`src/rtl/alu_ctrl.sv`:
```
// alu_ctrl: single-issue sequencer in front of the 8-bit ALU.
// Holds the accumulator and carry, drives ALU selects, returns results.
module alu_ctrl (
  input  logic       clk_i,
  input  logic       rst_i,
  input  logic       instr_valid_i,
  output logic       instr_ready_o,
  input  logic [3:0] instr_op_i,
  input  logic [7:0] instr_imm_i,
  output logic       res_valid_o,
  input  logic       res_ready_i,
  output logic [7:0] res_data_o,
  output logic       res_cf_o,
  output logic       res_zf_o,
  output logic       res_err_o,
  output logic [7:0] acc_o,
  output logic       cf_sel_o,
  output logic       alu_sel_0_o,
  output logic [1:0] alu_sel_1_o,
  output logic       inv_sel_o,
  output logic       shftr_sel_o,
  output logic       shftl_sel_o,
  output logic [7:0] oprnd_0_o,
  output logic [7:0] oprnd_1_o,
  input  logic [7:0] alu_result_i,
  input  logic       cf_i
);

  typedef enum logic [1:0] {
    IDLE = 2'd0,
    EXEC = 2'd1,
    RESP = 2'd2
  } state_t;

  localparam logic [3:0] OP_ADD = 4'd0;
  localparam logic [3:0] OP_ADC = 4'd1;
  localparam logic [3:0] OP_AND = 4'd2;
  localparam logic [3:0] OP_OR  = 4'd3;
  localparam logic [3:0] OP_XOR = 4'd4;
  localparam logic [3:0] OP_NOT = 4'd5;
  localparam logic [3:0] OP_SHR = 4'd6;
  localparam logic [3:0] OP_SHL = 4'd7;
  localparam logic [3:0] OP_LDA = 4'd8;
  localparam logic [3:0] OP_CLC = 4'd9;

  state_t     state;
  logic [7:0] acc;
  logic       cf;
  logic [3:0] op_q;
  logic [7:0] imm_q;
  logic       err_q;
  logic       cf_upd;

  assign instr_ready_o = (state == IDLE);
  assign res_valid_o   = (state == RESP);
  assign res_data_o    = acc;
  assign res_cf_o      = cf;
  assign res_zf_o      = (acc == 8'h00);
  assign res_err_o     = err_q;
  assign acc_o         = acc;
  assign oprnd_0_o     = acc;
  assign oprnd_1_o     = imm_q;

  // Arithmetic and shifts produce a carry; logic ops leave it alone.
  assign cf_upd = (op_q == OP_ADD) || (op_q == OP_ADC) ||
                  (op_q == OP_SHR) || (op_q == OP_SHL);

  always_comb begin
    cf_sel_o    = 1'b0;
    alu_sel_0_o = 1'b0;
    alu_sel_1_o = 2'b00;
    inv_sel_o   = 1'b0;
    shftr_sel_o = 1'b0;
    shftl_sel_o = 1'b0;
    if (state == EXEC) begin
      case (op_q)
        OP_ADC: cf_sel_o = cf;
        OP_AND: begin
          alu_sel_0_o = 1'b1;
          alu_sel_1_o = 2'b01;
        end
        OP_OR: begin
          alu_sel_0_o = 1'b1;
          alu_sel_1_o = 2'b10;
        end
        OP_XOR: begin
          alu_sel_0_o = 1'b1;
          alu_sel_1_o = 2'b11;
        end
        OP_NOT: inv_sel_o   = 1'b1;
        OP_SHR: shftr_sel_o = 1'b1;
        OP_SHL: shftl_sel_o = 1'b1;
        default: ;
      endcase
    end
  end

  always_ff @(posedge clk_i) begin
    if (rst_i) begin
      state <= IDLE;
      acc   <= 8'h00;
      cf    <= 1'b0;
      op_q  <= 4'h0;
      imm_q <= 8'h00;
      err_q <= 1'b0;
    end else begin
      case (state)
        IDLE: begin
          if (instr_valid_i) begin
            op_q  <= instr_op_i;
            imm_q <= instr_imm_i;
            err_q <= 1'b0;
            if (!instr_op_i[3]) begin
              state <= EXEC;
            end else begin
              // Non-ALU ops complete at the accept edge.
              state <= RESP;
              case (instr_op_i)
                OP_LDA:  acc   <= instr_imm_i;
                OP_CLC:  cf    <= 1'b0;
                default: err_q <= 1'b1;
              endcase
            end
          end
        end
        EXEC: begin
          acc   <= alu_result_i;
          if (cf_upd)
            cf  <= cf_i;
          state <= RESP;
        end
        RESP: begin
          if (res_ready_i)
            state <= IDLE;
        end
        default: state <= IDLE;
      endcase
    end
  end

endmodule

```
`config.mk`:
```
export PLATFORM = asap7
export DESIGN_NAME = alu_ctrl
export DESIGN_NICKNAME = d
export VERILOG_FILES = /design/src/rtl/alu_ctrl.sv
export SDC_FILE = /design/constraint.sdc
export NUM_CORES = 1
export LEC_CHECK = 0
export ABC_AREA = 0
export ABC_CLOCK_PERIOD_IN_PS = 175
export BUFFER_PORTS_ARGS = -buffer_cell BUFx4_ASAP7_75t_R
export CORE_ASPECT_RATIO = 1.75
export CORE_MARGIN = 1
export CORE_UTILIZATION = 44
export CORNER = TC
export CTS_CLUSTER_SIZE = 25
export DETAILED_ROUTE_END_ITERATION = 12
export HOLD_SLACK_MARGIN = 10.0
export PLACE_DENSITY = 0.77
export RECOVER_POWER = 50
export REMOVE_ABC_BUFFERS = 1
export SLEW_MARGIN = 5
export SYNTH_ARGS = -nofsm -noshare
export SYNTH_HDL_FRONTEND = slang
export SYNTH_SLANG_ARGS = --single-unit
```
`constraint.sdc`:
```
# times in ps, capacitances in fF
create_clock -name clk_i -period 175 [get_ports clk_i]
set_input_delay 17.5 -clock clk_i [delete_from_list [all_inputs] [get_ports clk_i]]
set_output_delay 17.5 -clock clk_i [all_outputs]
set_load 2 [all_outputs]
```
**Word level (Yosys, flattened, before mapping)**

Cells that the tools add are included.

- Muxes and demuxes: 27
- Reductions and logical operators: 13
- Equal/unequal tests: 17

Operators by type and width:

| kind | number |
|---|---|
| $mux W8 | 3 |
| $eq A4 B3 Y1 const B | 4 |
| $mux W1 | 16 |
| $pmux W8 S2 | 1 |
| $pmux W2 S3 | 2 |
| $eq A4 B2 Y1 const B | 2 |
| $eq A4 B4 Y1 const B | 2 |
| $logic_not A8 Y1 | 1 |
| $mux W2 | 4 |
| $ne A2 B1 Y1 const B | 4 |
| $reduce_and A5 Y1 | 1 |
| $eq A4 B1 Y1 const B | 1 |
| $logic_not A4 Y1 | 1 |
| $ne A2 B2 Y1 const B | 2 |
| $reduce_and A2 Y1 | 2 |
| $reduce_and A4 Y1 | 1 |
| $logic_or A1 B1 Y1 | 3 |
| $reduce_or A3 Y1 | 1 |
| $eq A2 B1 Y1 const B | 1 |
| $eq A2 B2 Y1 const B | 1 |
| $logic_not A2 Y1 | 1 |
| $pmux W1 S2 | 1 |
| $reduce_bool A2 Y1 | 1 |
| $reduce_or A2 Y1 | 1 |

- Bits in registers: 24
- Output and inout bits: 44
- Logic and storage cells: 63
- Input bits: 25

**Depth between registers and ports, before layout**

Gate-level depths: netlist of run 1.

- Depth after elaboration: 6
- Mapped depth: 6
- Mapped depth without buffers: 5

**Least setup slack after synthesis of run 1**

OpenSTA, ideal clock, no wires.

- Path type: reg2reg
- Start: register state[0]
- End: register acc[0], in the netlist acc_o[0]
- Path buffers: 2
- Data required time: 154.9 ps
- Clock period less this slack: 195.3 ps
- Arrival time: 175.1 ps
- Path slack: -20.3 ps
- Stages on the path, launching flop included: 7
- Library setup time: 20.1 ps
- Path through: DFFHQNx1 BUFx6f INVx2 BUFx3 AND3x1 AO21x1 OA211x2

- Cells in the longest elaborated chain, start to end: 3
- Elaborated cells on any way between the ends: 8
- Those cells by class: eq/ne (4); mux (1); reduce/logical (3)

Ends and longest elaborated chain:

| what | line | source |
|---|---|---|
| start, declared | 46 | `state_t state;` |
| start signal, assigned | 100 | `state <= IDLE;` |
| start signal, assigned | 114 | `state <= EXEC;` |
| start signal, assigned | 117 | `state <= RESP;` |
| $logic_not A2 Y1 / $eq A2 B1 Y1 (equally long branches) | 107 | `case (state)` |
| $ne A2 B1 Y1 (no line) (tied with other cells) | - |  |
| $reduce_and A4 Y1 (no line) | - |  |
| end signal, assigned | 119 | `OP_LDA: acc <= instr_imm_i;` |
| end signal, assigned | 127 | `acc <= alu_result_i;` |
| end, declared | 47 | `logic [7:0] acc;` |

Parallel ways exist; a longest one is shown, timed or not.
A chain may end at the register's enable or synchronous reset.

**Worst setup path in the final report of run 1**

- Start: register state[1]
- End: output port cf_sel_o

- Cells in the longest elaborated chain, start to end: 2

Ends and longest elaborated chain:

| what | line | source |
|---|---|---|
| $eq A2 B1 Y1 | 75 | `if (state == EXEC) begin` |
| $mux W1 | 75 |  |
| end, declared | 17 | `output logic cf_sel_o,` |

Every way passes these cells.

==> impl_results.md, run 1 <==
- Final worst slack: -76.96 ps
- Endpoints failing hold: 0
- Worst Setup Path Type: flip-flop to output pin
- Post-DP HPWL: 417.8 um
- RR Startpoint: state[1]$_SDFFE_PP0P_
- Final slew viol count: 0
- Final nets: 301
- Sequential fraction of the synthesis area: 0.3364
- WL M4: 40 um
- Syn Inst Count: 175
- Max-cap check violation count: 0
- Ys async rst share: 0
- Die W: 7.198 um
- Total Die Area: 79.88 um2
- Hold WS: 11.66 ps
- Routed WL per cell: 1.630 um
- Die H: 11.10 um
- Reg clk slew, reported paths: 44 ps
- Most frequent cells in the layout: BUFx4, BUFx3, BUFx6f
- Final wirelength: 556 um
- F_max: 3969 MHz
- CTS Sinks: 24
- Worst EP arrival: 234 ps
- IO buf count: 68
- DR vias: 1943
- Fin crit share: 1.440
- Setup crit start: state[1]$_SDFFE_PP0P_
- Crit path buffers/inverters: 2
- Hold/Removal Path Class: input pin to flip-flop
- Clock root buffer: BUFx2
- Worst-skew pair later-pin latency: 51 ps
- Ports: 69
- VDD IR max: 0.006861 V
- Final Util: 0.7601
- Clock skew: 4.391 ps
- Core region area: 45.71 um2
- Largest net degree at the start of global routing: 17
- Power Dens Cells: 13070 nW/um2
- Initial DRC Count: 24
- DP Area: 30.12 um2
- Period minus WS final: 252.0 ps
- FILL cells: 235
- M3 WL post-DR: 311 um
- Tightest Pin Transition: 50.34 ps
- N_diodes: 0
- FF+latch count, synth: 24
- Wl on M2: 167 um
- Yosys cell types: 26
- Top_reg_cell synth: DFFHQNx1
- Relative slew slack: 0.8427
- Crit. End Element: output pin
- Design area: 34.74 um2
- CTS Buf Count: 3
- Reg2reg path depth: 8
- Initial Utilization: 0.4552
- Outcome: finished, violations left
- P_leak: 0.04038 uW
- CP peak stage delay: 62 ps
- Via density per instance: 5.698
- DRC: 0
- R2R Path End: res_cf_o$_SDFFE_PP0P_
- Crit path cell chain: BUFx6f > AND3x4 > AND2x4 > AND4x1 > BUFx4f
- Setup-failing EPs final: 53
- Critical Path Stages: 5
- First-pass GRT wire length: 907 um
- Setup_tns: -1837 ps
- Pwr Total: 454.2 uW
- Worst path slowest cell: DFFHQNx1
- # H-tree levels: 1
- R2R setup slack: -69 ps
- GRT Total Usage: 0.08762
- Area grow syn2layout: 66.99%
- Deepest clock path buffer count: 2
- Final antenna-violating net count: 0
- Average cell area after synthesis: 0.1189 um2
- CTS tree: done
- Critical Path End: cf_sel_o
- Mapped cell area: 20.81 um2
- Data required, critical path: 158 ps
- Number of cell rows: 33
- Final GP Congestion: 0.5076
- Unrepaired setup endpoints after global routing: yes
- Worst Path Max Fanout: 3
- CP delay by family, top: simple AND/OR/NAND/NOR gates
- YS warnings: 1
- CP startpoint kind: flip-flop
- Vias in the first global route: 2033
- DR pass1 iterations: 3
- Commonest non-fill, non-tap cell in the layout: BUFx4
- Failing checks: setup timing
- Remaining global-route overflow: 0
- Ratio of cells with drive above 1 in the final layout: 0.6655
## power by group
part	switching, uW	total, uW	internal, uW	leakage, uW
Clock	53.1	73.4	20.3	0.000281
Combinational	81.3	197	115	0.0347
Sequential	6.73	184	177	0.00539
## synth_stat cells, drive strengths merged (4+ instances only)
master | count | area (um2)
AND2 | 4 | 0.3499
AND3 | 16 | 1.633
AND4 | 4 | 0.4082
AO21 | 12 | 1.050
AOI21 | 6 | 0.6998
AOI211 | 5 | 0.8748
BUF | 24 | 1.939
DFFHQN | 24 | 6.998
INV | 29 | 1.327
NAND2 | 6 | 0.5832
OA21 | 6 | 0.6124
OA211 | 16 | 1.866
OR2 | 12 | 1.050
## kinds of logic after synthesis
kind of cell	share of synthesized area
buffers and inverters	0.1570
AND/OR/NAND/NOR	0.2320
AO/OA/AOI/OAI	0.2670
flip-flops	0.3364
XOR/XNOR	0.007708
## through the flow
stage	std cells	setup WS [ps]
final	341	-76.96
after global routing	341	-85.15
after CTS	337	-75.47
after detailed placement	309	-34.13
after global placement	309	-31.52
after floorplan	151	-70.71
## worst min-delay path: cells and delay by family
kind / cells / cell delay (ps)
simple gates: 1 / 17
buf+inv: 1 / 22
compound gates: 2 / 27
## state kept, by name, indices dropped and copies added (netlist names)
signal     flops
acc_o          8
oprnd_1_o      8
op_q           4
state          2
res_cf_o       1
res_err_o      1
## worst min path at each step
stage / start / end / cells past startpoint
after global placement: rst_i / state[1]$_SDFFE_PP0P_ / 2
final: alu_result_i[3] / acc_o[3]$_SDFFE_PP0P_ / 4
after floorplan: rst_i / state[1]$_SDFFE_PP0P_ / 1
after CTS: alu_result_i[3] / acc_o[3]$_SDFFE_PP0P_ / 4
after detailed placement: rst_i / state[1]$_SDFFE_PP0P_ / 2
after global routing: instr_imm_i[4] / acc_o[4]$_SDFFE_PP0P_ / 4
## routing by layer
layer  track usage  share of wire  up-vias
M6               0              0        0
M3          0.2042           0.56      118
M2          0.1523           0.30     1008
M4         0.02563          0.072       46
M7               0              0        -
M5         0.03643          0.065        0
M1               -              -      771
## area by class of cell
class / instances / area (um2) / area share
Sequential cell: 24 / 6.998 / 0.2014
Inverter: 29 / 1.575 / 0.04532
Clock buffer: 3 / 0.2187 / 0.006295
Clock inverter: 1 / 0.07290 / 0.002098
Tap cell: 66 / 1.925 / 0.05539
Multi-Input combinational cell: 98 / 10.98 / 0.3160
Timing Repair Buffer: 120 / 12.98 / 0.3735
## what timing repair did
action,in CTS,in global routing
resized for setup,62,22
endpoints found under the setup margin,59,61
hold endpoints to repair,9,1
setup buffers,10,4
gates cloned,2,0
hold buffers,14,1
pin swaps,8,4
Note: power is estimated with default switching activity, not from simulation.
==> run 2, diff against run 1 <==
--- a/config.mk
+++ b/config.mk
@@ -7,7 +7,7 @@
 export LEC_CHECK = 0
 export ABC_AREA = 0
 export ABC_CLOCK_PERIOD_IN_PS = 175
-export BUFFER_PORTS_ARGS = -buffer_cell BUFx4_ASAP7_75t_R
+export BUFFER_PORTS_ARGS = -buffer_cell BUFx3_ASAP7_75t_R
 export CORE_ASPECT_RATIO = 1.75
 export CORE_MARGIN = 1
 export CORE_UTILIZATION = 44
==> impl_results.md, run 2 (synthesized netlist as in run 1, its figures left out) <==
- GRT Total Usage: 0.07832 (was 0.08762)
- Hold/Removal Path Class: input pin to flip-flop (unchanged)
- Worst Setup Path Type: flip-flop to output pin (unchanged)
- Clock power share: 0.176 (was 0.162)
- Final slew viol count: 0 (unchanged)
- Seq pwr share: 0.412 (was 0.405)
- Hold WS: 11.38 ps (was 11.66 ps)
- Setup-failing EPs final: 47 (was 53)
- Via density per instance: 5.665 (was 5.698)
- DP Area: 29.16 um2 (was 30.12 um2)
- Fin crit share: 1.444 (was 1.440)
- Power Dens Cells: 13430 nW/um2 (was 13070 nW/um2)
- Internal: 311.8 uW (was 313.1 uW)
- Relative slew slack: 0.8487 (was 0.8427)
- CTS Sinks: 24 (unchanged)
- DRC: 0 (unchanged)
- P_leak: 0.03740 uW (was 0.04038 uW)
- Area grow syn2layout: 60.19% (was 66.99%)
- Most frequent cells in the layout: BUFx3, DFFHQNx1, BUFx2, BUFx6f, INVx1 (was BUFx4, BUFx3, BUFx6f)
- Clock root buffer: BUFx2 (unchanged)
- Period minus WS final: 252.7 ps (was 252.0 ps)
- Final GP Congestion: 0.5126 (was 0.5076)
- N_diodes: 0 (unchanged)
- Vias in the first global route: 1968 (was 2033)
- IO buf count: 68 (unchanged)
- NetSw: 135.7 uW (was 141.1 uW)
- Worst Path Max Fanout: 2 (was 3)
- CP startpoint kind: flip-flop (unchanged)
- Endpoints failing hold: 0 (unchanged)
- Failing checks: setup timing (unchanged)
- Total Die Area: 79.88 um2 (unchanged)
- Data required, critical path: 158 ps (about the same)
- Non-filler instance count after layout: 340 (was 341)
- Placed cells: 310 (was 309)
- Initial Utilization: 0.4552 (unchanged)
- Sw Ratio: 0.3032 (was 0.3106)
- Gate power share: 0.411 (was 0.433)
- Worst-skew pair later-pin latency: 50 ps (was 51 ps)
- Final antenna-violating net count: 0 (unchanged)
- Design area: 33.33 um2 (was 34.74 um2)
- VDD IR max: 0.006344 V (was 0.006861 V)
- Clock skew: 4.603 ps (was 4.391 ps)
- Setup_tns: -1763 ps (was -1837 ps)
- Deepest clock path buffer count: 2 (unchanged)
- Largest net degree at the start of global routing: 16 (was 17)
- Die W: 7.198 um (unchanged)
- Unrepaired setup endpoints after global routing: yes (unchanged)
- Worst EP arrival: 235 ps (was 234 ps)
- Tightest Pin Transition: 48.41 ps (was 50.34 ps)
- Pwr Total: 447.5 uW (was 454.2 uW)
- Final nets: 300 (was 301)
- Routed WL per cell: 1.559 um (was 1.630 um)
- Ports: 69 (unchanged)
- Max-cap check violation count: 0 (unchanged)
- Number of cell rows: 33 (unchanged)
- CTS tree: done (unchanged)
- # H-tree levels: 1 (unchanged)
- Final wirelength: 530 um (was 556 um)
- DR vias: 1926 (was 1943)
- Die H: 11.10 um (unchanged)
- Ratio of cells with drive above 1 in the final layout: 0.6606 (was 0.6655)
- Final worst slack: -77.68 ps (was -76.96 ps)
- Outcome: finished, violations left (unchanged)
- Initial DRC Count: 41 (was 24)
- DR pass1 iterations: 4 (was 3)
- Reg clk slew, reported paths: 43 ps (was 44 ps)
- Post-DP HPWL: 390.7 um (was 417.8 um)
- Remaining global-route overflow: 0 (unchanged)
- Crit. End Element: output pin (unchanged)
- Commonest non-fill, non-tap cell in the layout: BUFx3 (was BUFx4)
- F_max: 3958 MHz (was 3969 MHz)
- First-pass GRT wire length: 823 um (was 907 um)
- CTS Buf Count: 3 (unchanged)
- Core region area: 45.71 um2 (unchanged)
run 2: power groups by stage:
stage	clock (uW)	sequential (uW)	combinational, uW
floorplan	0	195	78.8
global placement	0	191	155
detailed placement	0	191	156
CTS	78.4	184	174
global route	81.9	185	192
finish	79.0	185	184
run 2: layout make-up:
type | instances | area [um2]
tap | 66 | 1.925
clock buffer | 4 | 0.3353
multi-input combinational | 98 | 10.80
fill | 233 | 12.38
inverter | 29 | 1.531
sequential | 24 | 6.998
timing repair buffer | 119 | 11.74
run 2: per-layer routing:
layer / GRT usage / vias to the layer above / part of all wire / wire [um]
M1: - / 769 / - / -
M2: 0.1293 / 987 / 0.29 / 153
M3: 0.1782 / 122 / 0.56 / 295
M4: 0.02776 / 48 / 0.083 / 44
M5: 0.04105 / 0 / 0.070 / 37
M6: 0 / 0 / 0 / 0
M7: 0 / - / 0 / 0
run 2: what timing repair did:
| item | 4_1_cts | 5_1_grt |
|---|---|---|
| hold buffers | 19 | 0 |
| hold endpoints to repair | 9 | 0 |
| setup endpoints to repair | 49 | 59 |
| resized for setup | 24 | 22 |
| gates cloned | 1 | 1 |
| pin swaps | 4 | 10 |
| setup buffers | 3 | 3 |
run 2: worst paths after layout:
| kind | start | to | slack [ps] | cells past startpoint |
|---|---|---|---|---|
| setup reg to reg | state[0]$_SDFFE_PP0P_ | acc_o[7]$_SDFFE_PP0P_ | -52 | 6 |
| hold reg to reg | res_err_o$_SDFFE_PP0P_ | res_err_o$_SDFFE_PP0P_ | 70 | 2 |
| hold / removal | cf_i | res_cf_o$_SDFFE_PP0P_ | 11 | 4 |
| setup / recovery | state[0]$_SDFFE_PP0P_ | cf_sel_o | -78 | 5 |
run 2: critical path, stage by stage, from the launching register on:
cell and delay [ps]:
DFFHQNx1 68, INVx2 17, AND3x4 30, AND2x4 19
AND4x1 30, BUFx3 20
run 2: metrics by stage:
step | worst slack, ps | util
final | -77.68 | 0.7292
after global routing | -81.20 | 0.7292
after CTS | -70.21 | 0.7040
after detailed placement | -30.17 | 0.6380
after global placement | -28.04 | 0.6380
after floorplan | -70.71 | -
==> run 3, diff against run 2 <==
--- a/config.mk
+++ b/config.mk
@@ -18,6 +18,7 @@
 export PLACE_DENSITY = 0.77
 export RECOVER_POWER = 50
 export REMOVE_ABC_BUFFERS = 1
+export SKIP_LAST_GASP = 1
 export SLEW_MARGIN = 5
 export SYNTH_ARGS = -nofsm -noshare
 export SYNTH_HDL_FRONTEND = slang
==> impl_results.md, run 3 (synthesized netlist as in run 1, its figures left out) <==
- Final slew viol count: 0 (unchanged)
- Deepest clock path buffer count: 2 (unchanged)
- CTS Buf Count: 3 (unchanged)
- Unrepaired setup endpoints after global routing: yes (unchanged)
- Relative slew slack: 0.8487 (about the same)
- Fin crit share: 1.439 (was 1.444)
- Period minus WS final: 251.8 ps (was 252.7 ps)
- DP Area: 29.16 um2 (unchanged)
- Crit. End Element: output pin (unchanged)
- Setup-failing EPs final: 47 (unchanged)
- Area grow syn2layout: 60.19% (unchanged)
- Initial Utilization: 0.4552 (unchanged)
- Clock power share: 0.176 (about the same)
- WL M4: 44 um (unchanged)
- Power Dens Cells: 13420 nW/um2 (was 13430 nW/um2)
- Register area: 6.998 um2 (unchanged)
- Final wirelength: 531 um (was 530 um)
- Remaining global-route overflow: 0 (unchanged)
- Core region area: 45.71 um2 (unchanged)
- Die W: 7.198 um (unchanged)
- Final worst slack: -76.76 ps (was -77.68 ps)
- Design area: 33.33 um2 (unchanged)
- Ratio of cells with drive above 1 in the final layout: 0.6606 (unchanged)
- Hold/Removal Path Class: input pin to flip-flop (unchanged)
- NetSw: 135.5 uW (was 135.7 uW)
- Routed WL per cell: 1.562 um (was 1.559 um)
- DRC: 0 (unchanged)
- Seq pwr share: 0.412 (about the same)
- Tightest Pin Transition: 48.42 ps (was 48.41 ps)
- # H-tree levels: 1 (unchanged)
- Clock root buffer: BUFx2 (unchanged)
- CTS tree: done (unchanged)
- IO buf count: 68 (unchanged)
- FILL cells: 233 (unchanged)
- Outcome: finished, violations left (unchanged)
- Most frequent cells in the layout: BUFx3, DFFHQNx1, BUFx2, BUFx6f, INVx1 (unchanged)
- Worst EP arrival: 234 ps (was 235 ps)
- M3 WL post-DR: 296 um (was 295 um)
- F_max: 3972 MHz (was 3958 MHz)
- Clock skew: 4.369 ps (was 4.603 ps)
- Worst Setup Path Type: flip-flop to output pin (unchanged)
- Final GP Congestion: 0.5126 (unchanged)
- Die H: 11.10 um (unchanged)
- Worst Path Max Fanout: 2 (unchanged)
- Final nets: 300 (unchanged)
- VDD IR max: 0.006350 V (was 0.006344 V)
- Gate power share: 0.411 (about the same)
- Data required, critical path: 158 ps (about the same)
- First-pass GRT wire length: 823 um (unchanged)
- Setup_tns: -1735 ps (was -1763 ps)
- DR pass1 iterations: 4 (unchanged)
- Initial DRC Count: 42 (was 41)
- Ports: 69 (unchanged)
- Max-cap check violation count: 0 (unchanged)
- Total Die Area: 79.88 um2 (unchanged)
- CP startpoint kind: flip-flop (unchanged)
- Failing checks: setup timing (unchanged)
- Final antenna-violating net count: 0 (unchanged)
- Wl on M2: 152 um (was 153 um)
- Largest net degree at the start of global routing: 16 (unchanged)
- Vias in the first global route: 1968 (unchanged)
- Area of the multi-input gates: 10.80 um2 (unchanged)
- Reg clk slew, reported paths: 42 ps (was 43 ps)
- Internal: 311.8 uW (about the same)
- Sw Ratio: 0.3029 (was 0.3032)
- Endpoints failing hold: 0 (unchanged)
- Via density per instance: 5.647 (was 5.665)
- DR vias: 1920 (was 1926)
- Number of cell rows: 33 (unchanged)
- GRT Total Usage: 0.07832 (unchanged)
- Post-DP HPWL: 390.7 um (unchanged)
- Commonest non-fill, non-tap cell in the layout: BUFx3 (unchanged)
- Final Util: 0.7292 (unchanged)
- N_diodes: 0 (unchanged)
- CTS Sinks: 24 (unchanged)
- Worst-skew pair later-pin latency: 50 ps (about the same)
- P_leak: 0.03740 uW (unchanged)
==> run 3: cell counts in the layout (fill, tap and decap cells not counted) <==
No cell type changed its count.
==> run 3: layout make-up <==
class / count / share of cell area
clock buffer: 4 / 0.01006
inverter: 29 / 0.04593
multi-input combinational: 98 / 0.3241
sequential: 24 / 0.2100
tap: 66 / 0.05774
timing repair buffer: 119 / 0.3521
==> run 3: path summary, 6_finish.rpt <==
check	from	endpoint	slack, ps	cells past startpoint
setup / recovery	state[0]$_SDFFE_PP0P_	cf_sel_o	-77	5
hold / removal	cf_i	res_cf_o$_SDFFE_PP0P_	12	4
setup reg to reg	state[0]$_SDFFE_PP0P_	acc_o[7]$_SDFFE_PP0P_	-51	6
hold reg to reg	res_err_o$_SDFFE_PP0P_	res_err_o$_SDFFE_PP0P_	70	2
==> run 3: metrics by stage <==
| step | total power [uW] | setup WS, ps | hold WS [ps] | instances |
|---|---|---|---|---|
| 2_1_floorplan | 273.4 | -70.71 | 12.21 | 151 |
| 6_report | 447.4 | -76.76 | 11.60 | 340 |
| 4_1_cts | 436.0 | -70.21 | 11.04 | 337 |
| 3_3_place_gp | 345.9 | -28.04 | 40.21 | 310 |
| 5_1_grt | 458.9 | -81.20 | 10.49 | 340 |
| 3_5_place_dp | 347.0 | -30.17 | 40.50 | 310 |
==> run 3: timing repair <==
action	in CTS	in global routing
setup buffers	3	3
pin swaps	4	10
hold endpoints to repair	9	0
setup endpoints to repair	49	59
gates resized for setup	24	22
hold buffers	19	0
cloned	1	1
==> run 3: metal layers <==
metal / vias up / share of wire / global-route usage
M2: 978 / 0.29 / 0.1293
M1: 769 / - / -
M5: 0 / 0.070 / 0.04105
M6: 0 / 0 / 0
M4: 48 / 0.083 / 0.02776
M7: - / 0 / 0
M3: 125 / 0.56 / 0.1782
==> run 3: power by group through the flow <==
stage	logic (uW)	clock network [uW]	registers [uW]
2_1_floorplan	78.8	0	195
3_3_place_gp	155	0	191
3_5_place_dp	156	0	191
4_1_cts	174	78.4	184
5_1_grt	192	81.9	185
6_report	184	78.8	185
==> run 3: critical path, stage by stage, from the launching register on <==
cell      delay, ps
DFFHQNx1         68
INVx2            17
AND3x4           30
AND2x4           19
AND4x1           30
BUFx3            20
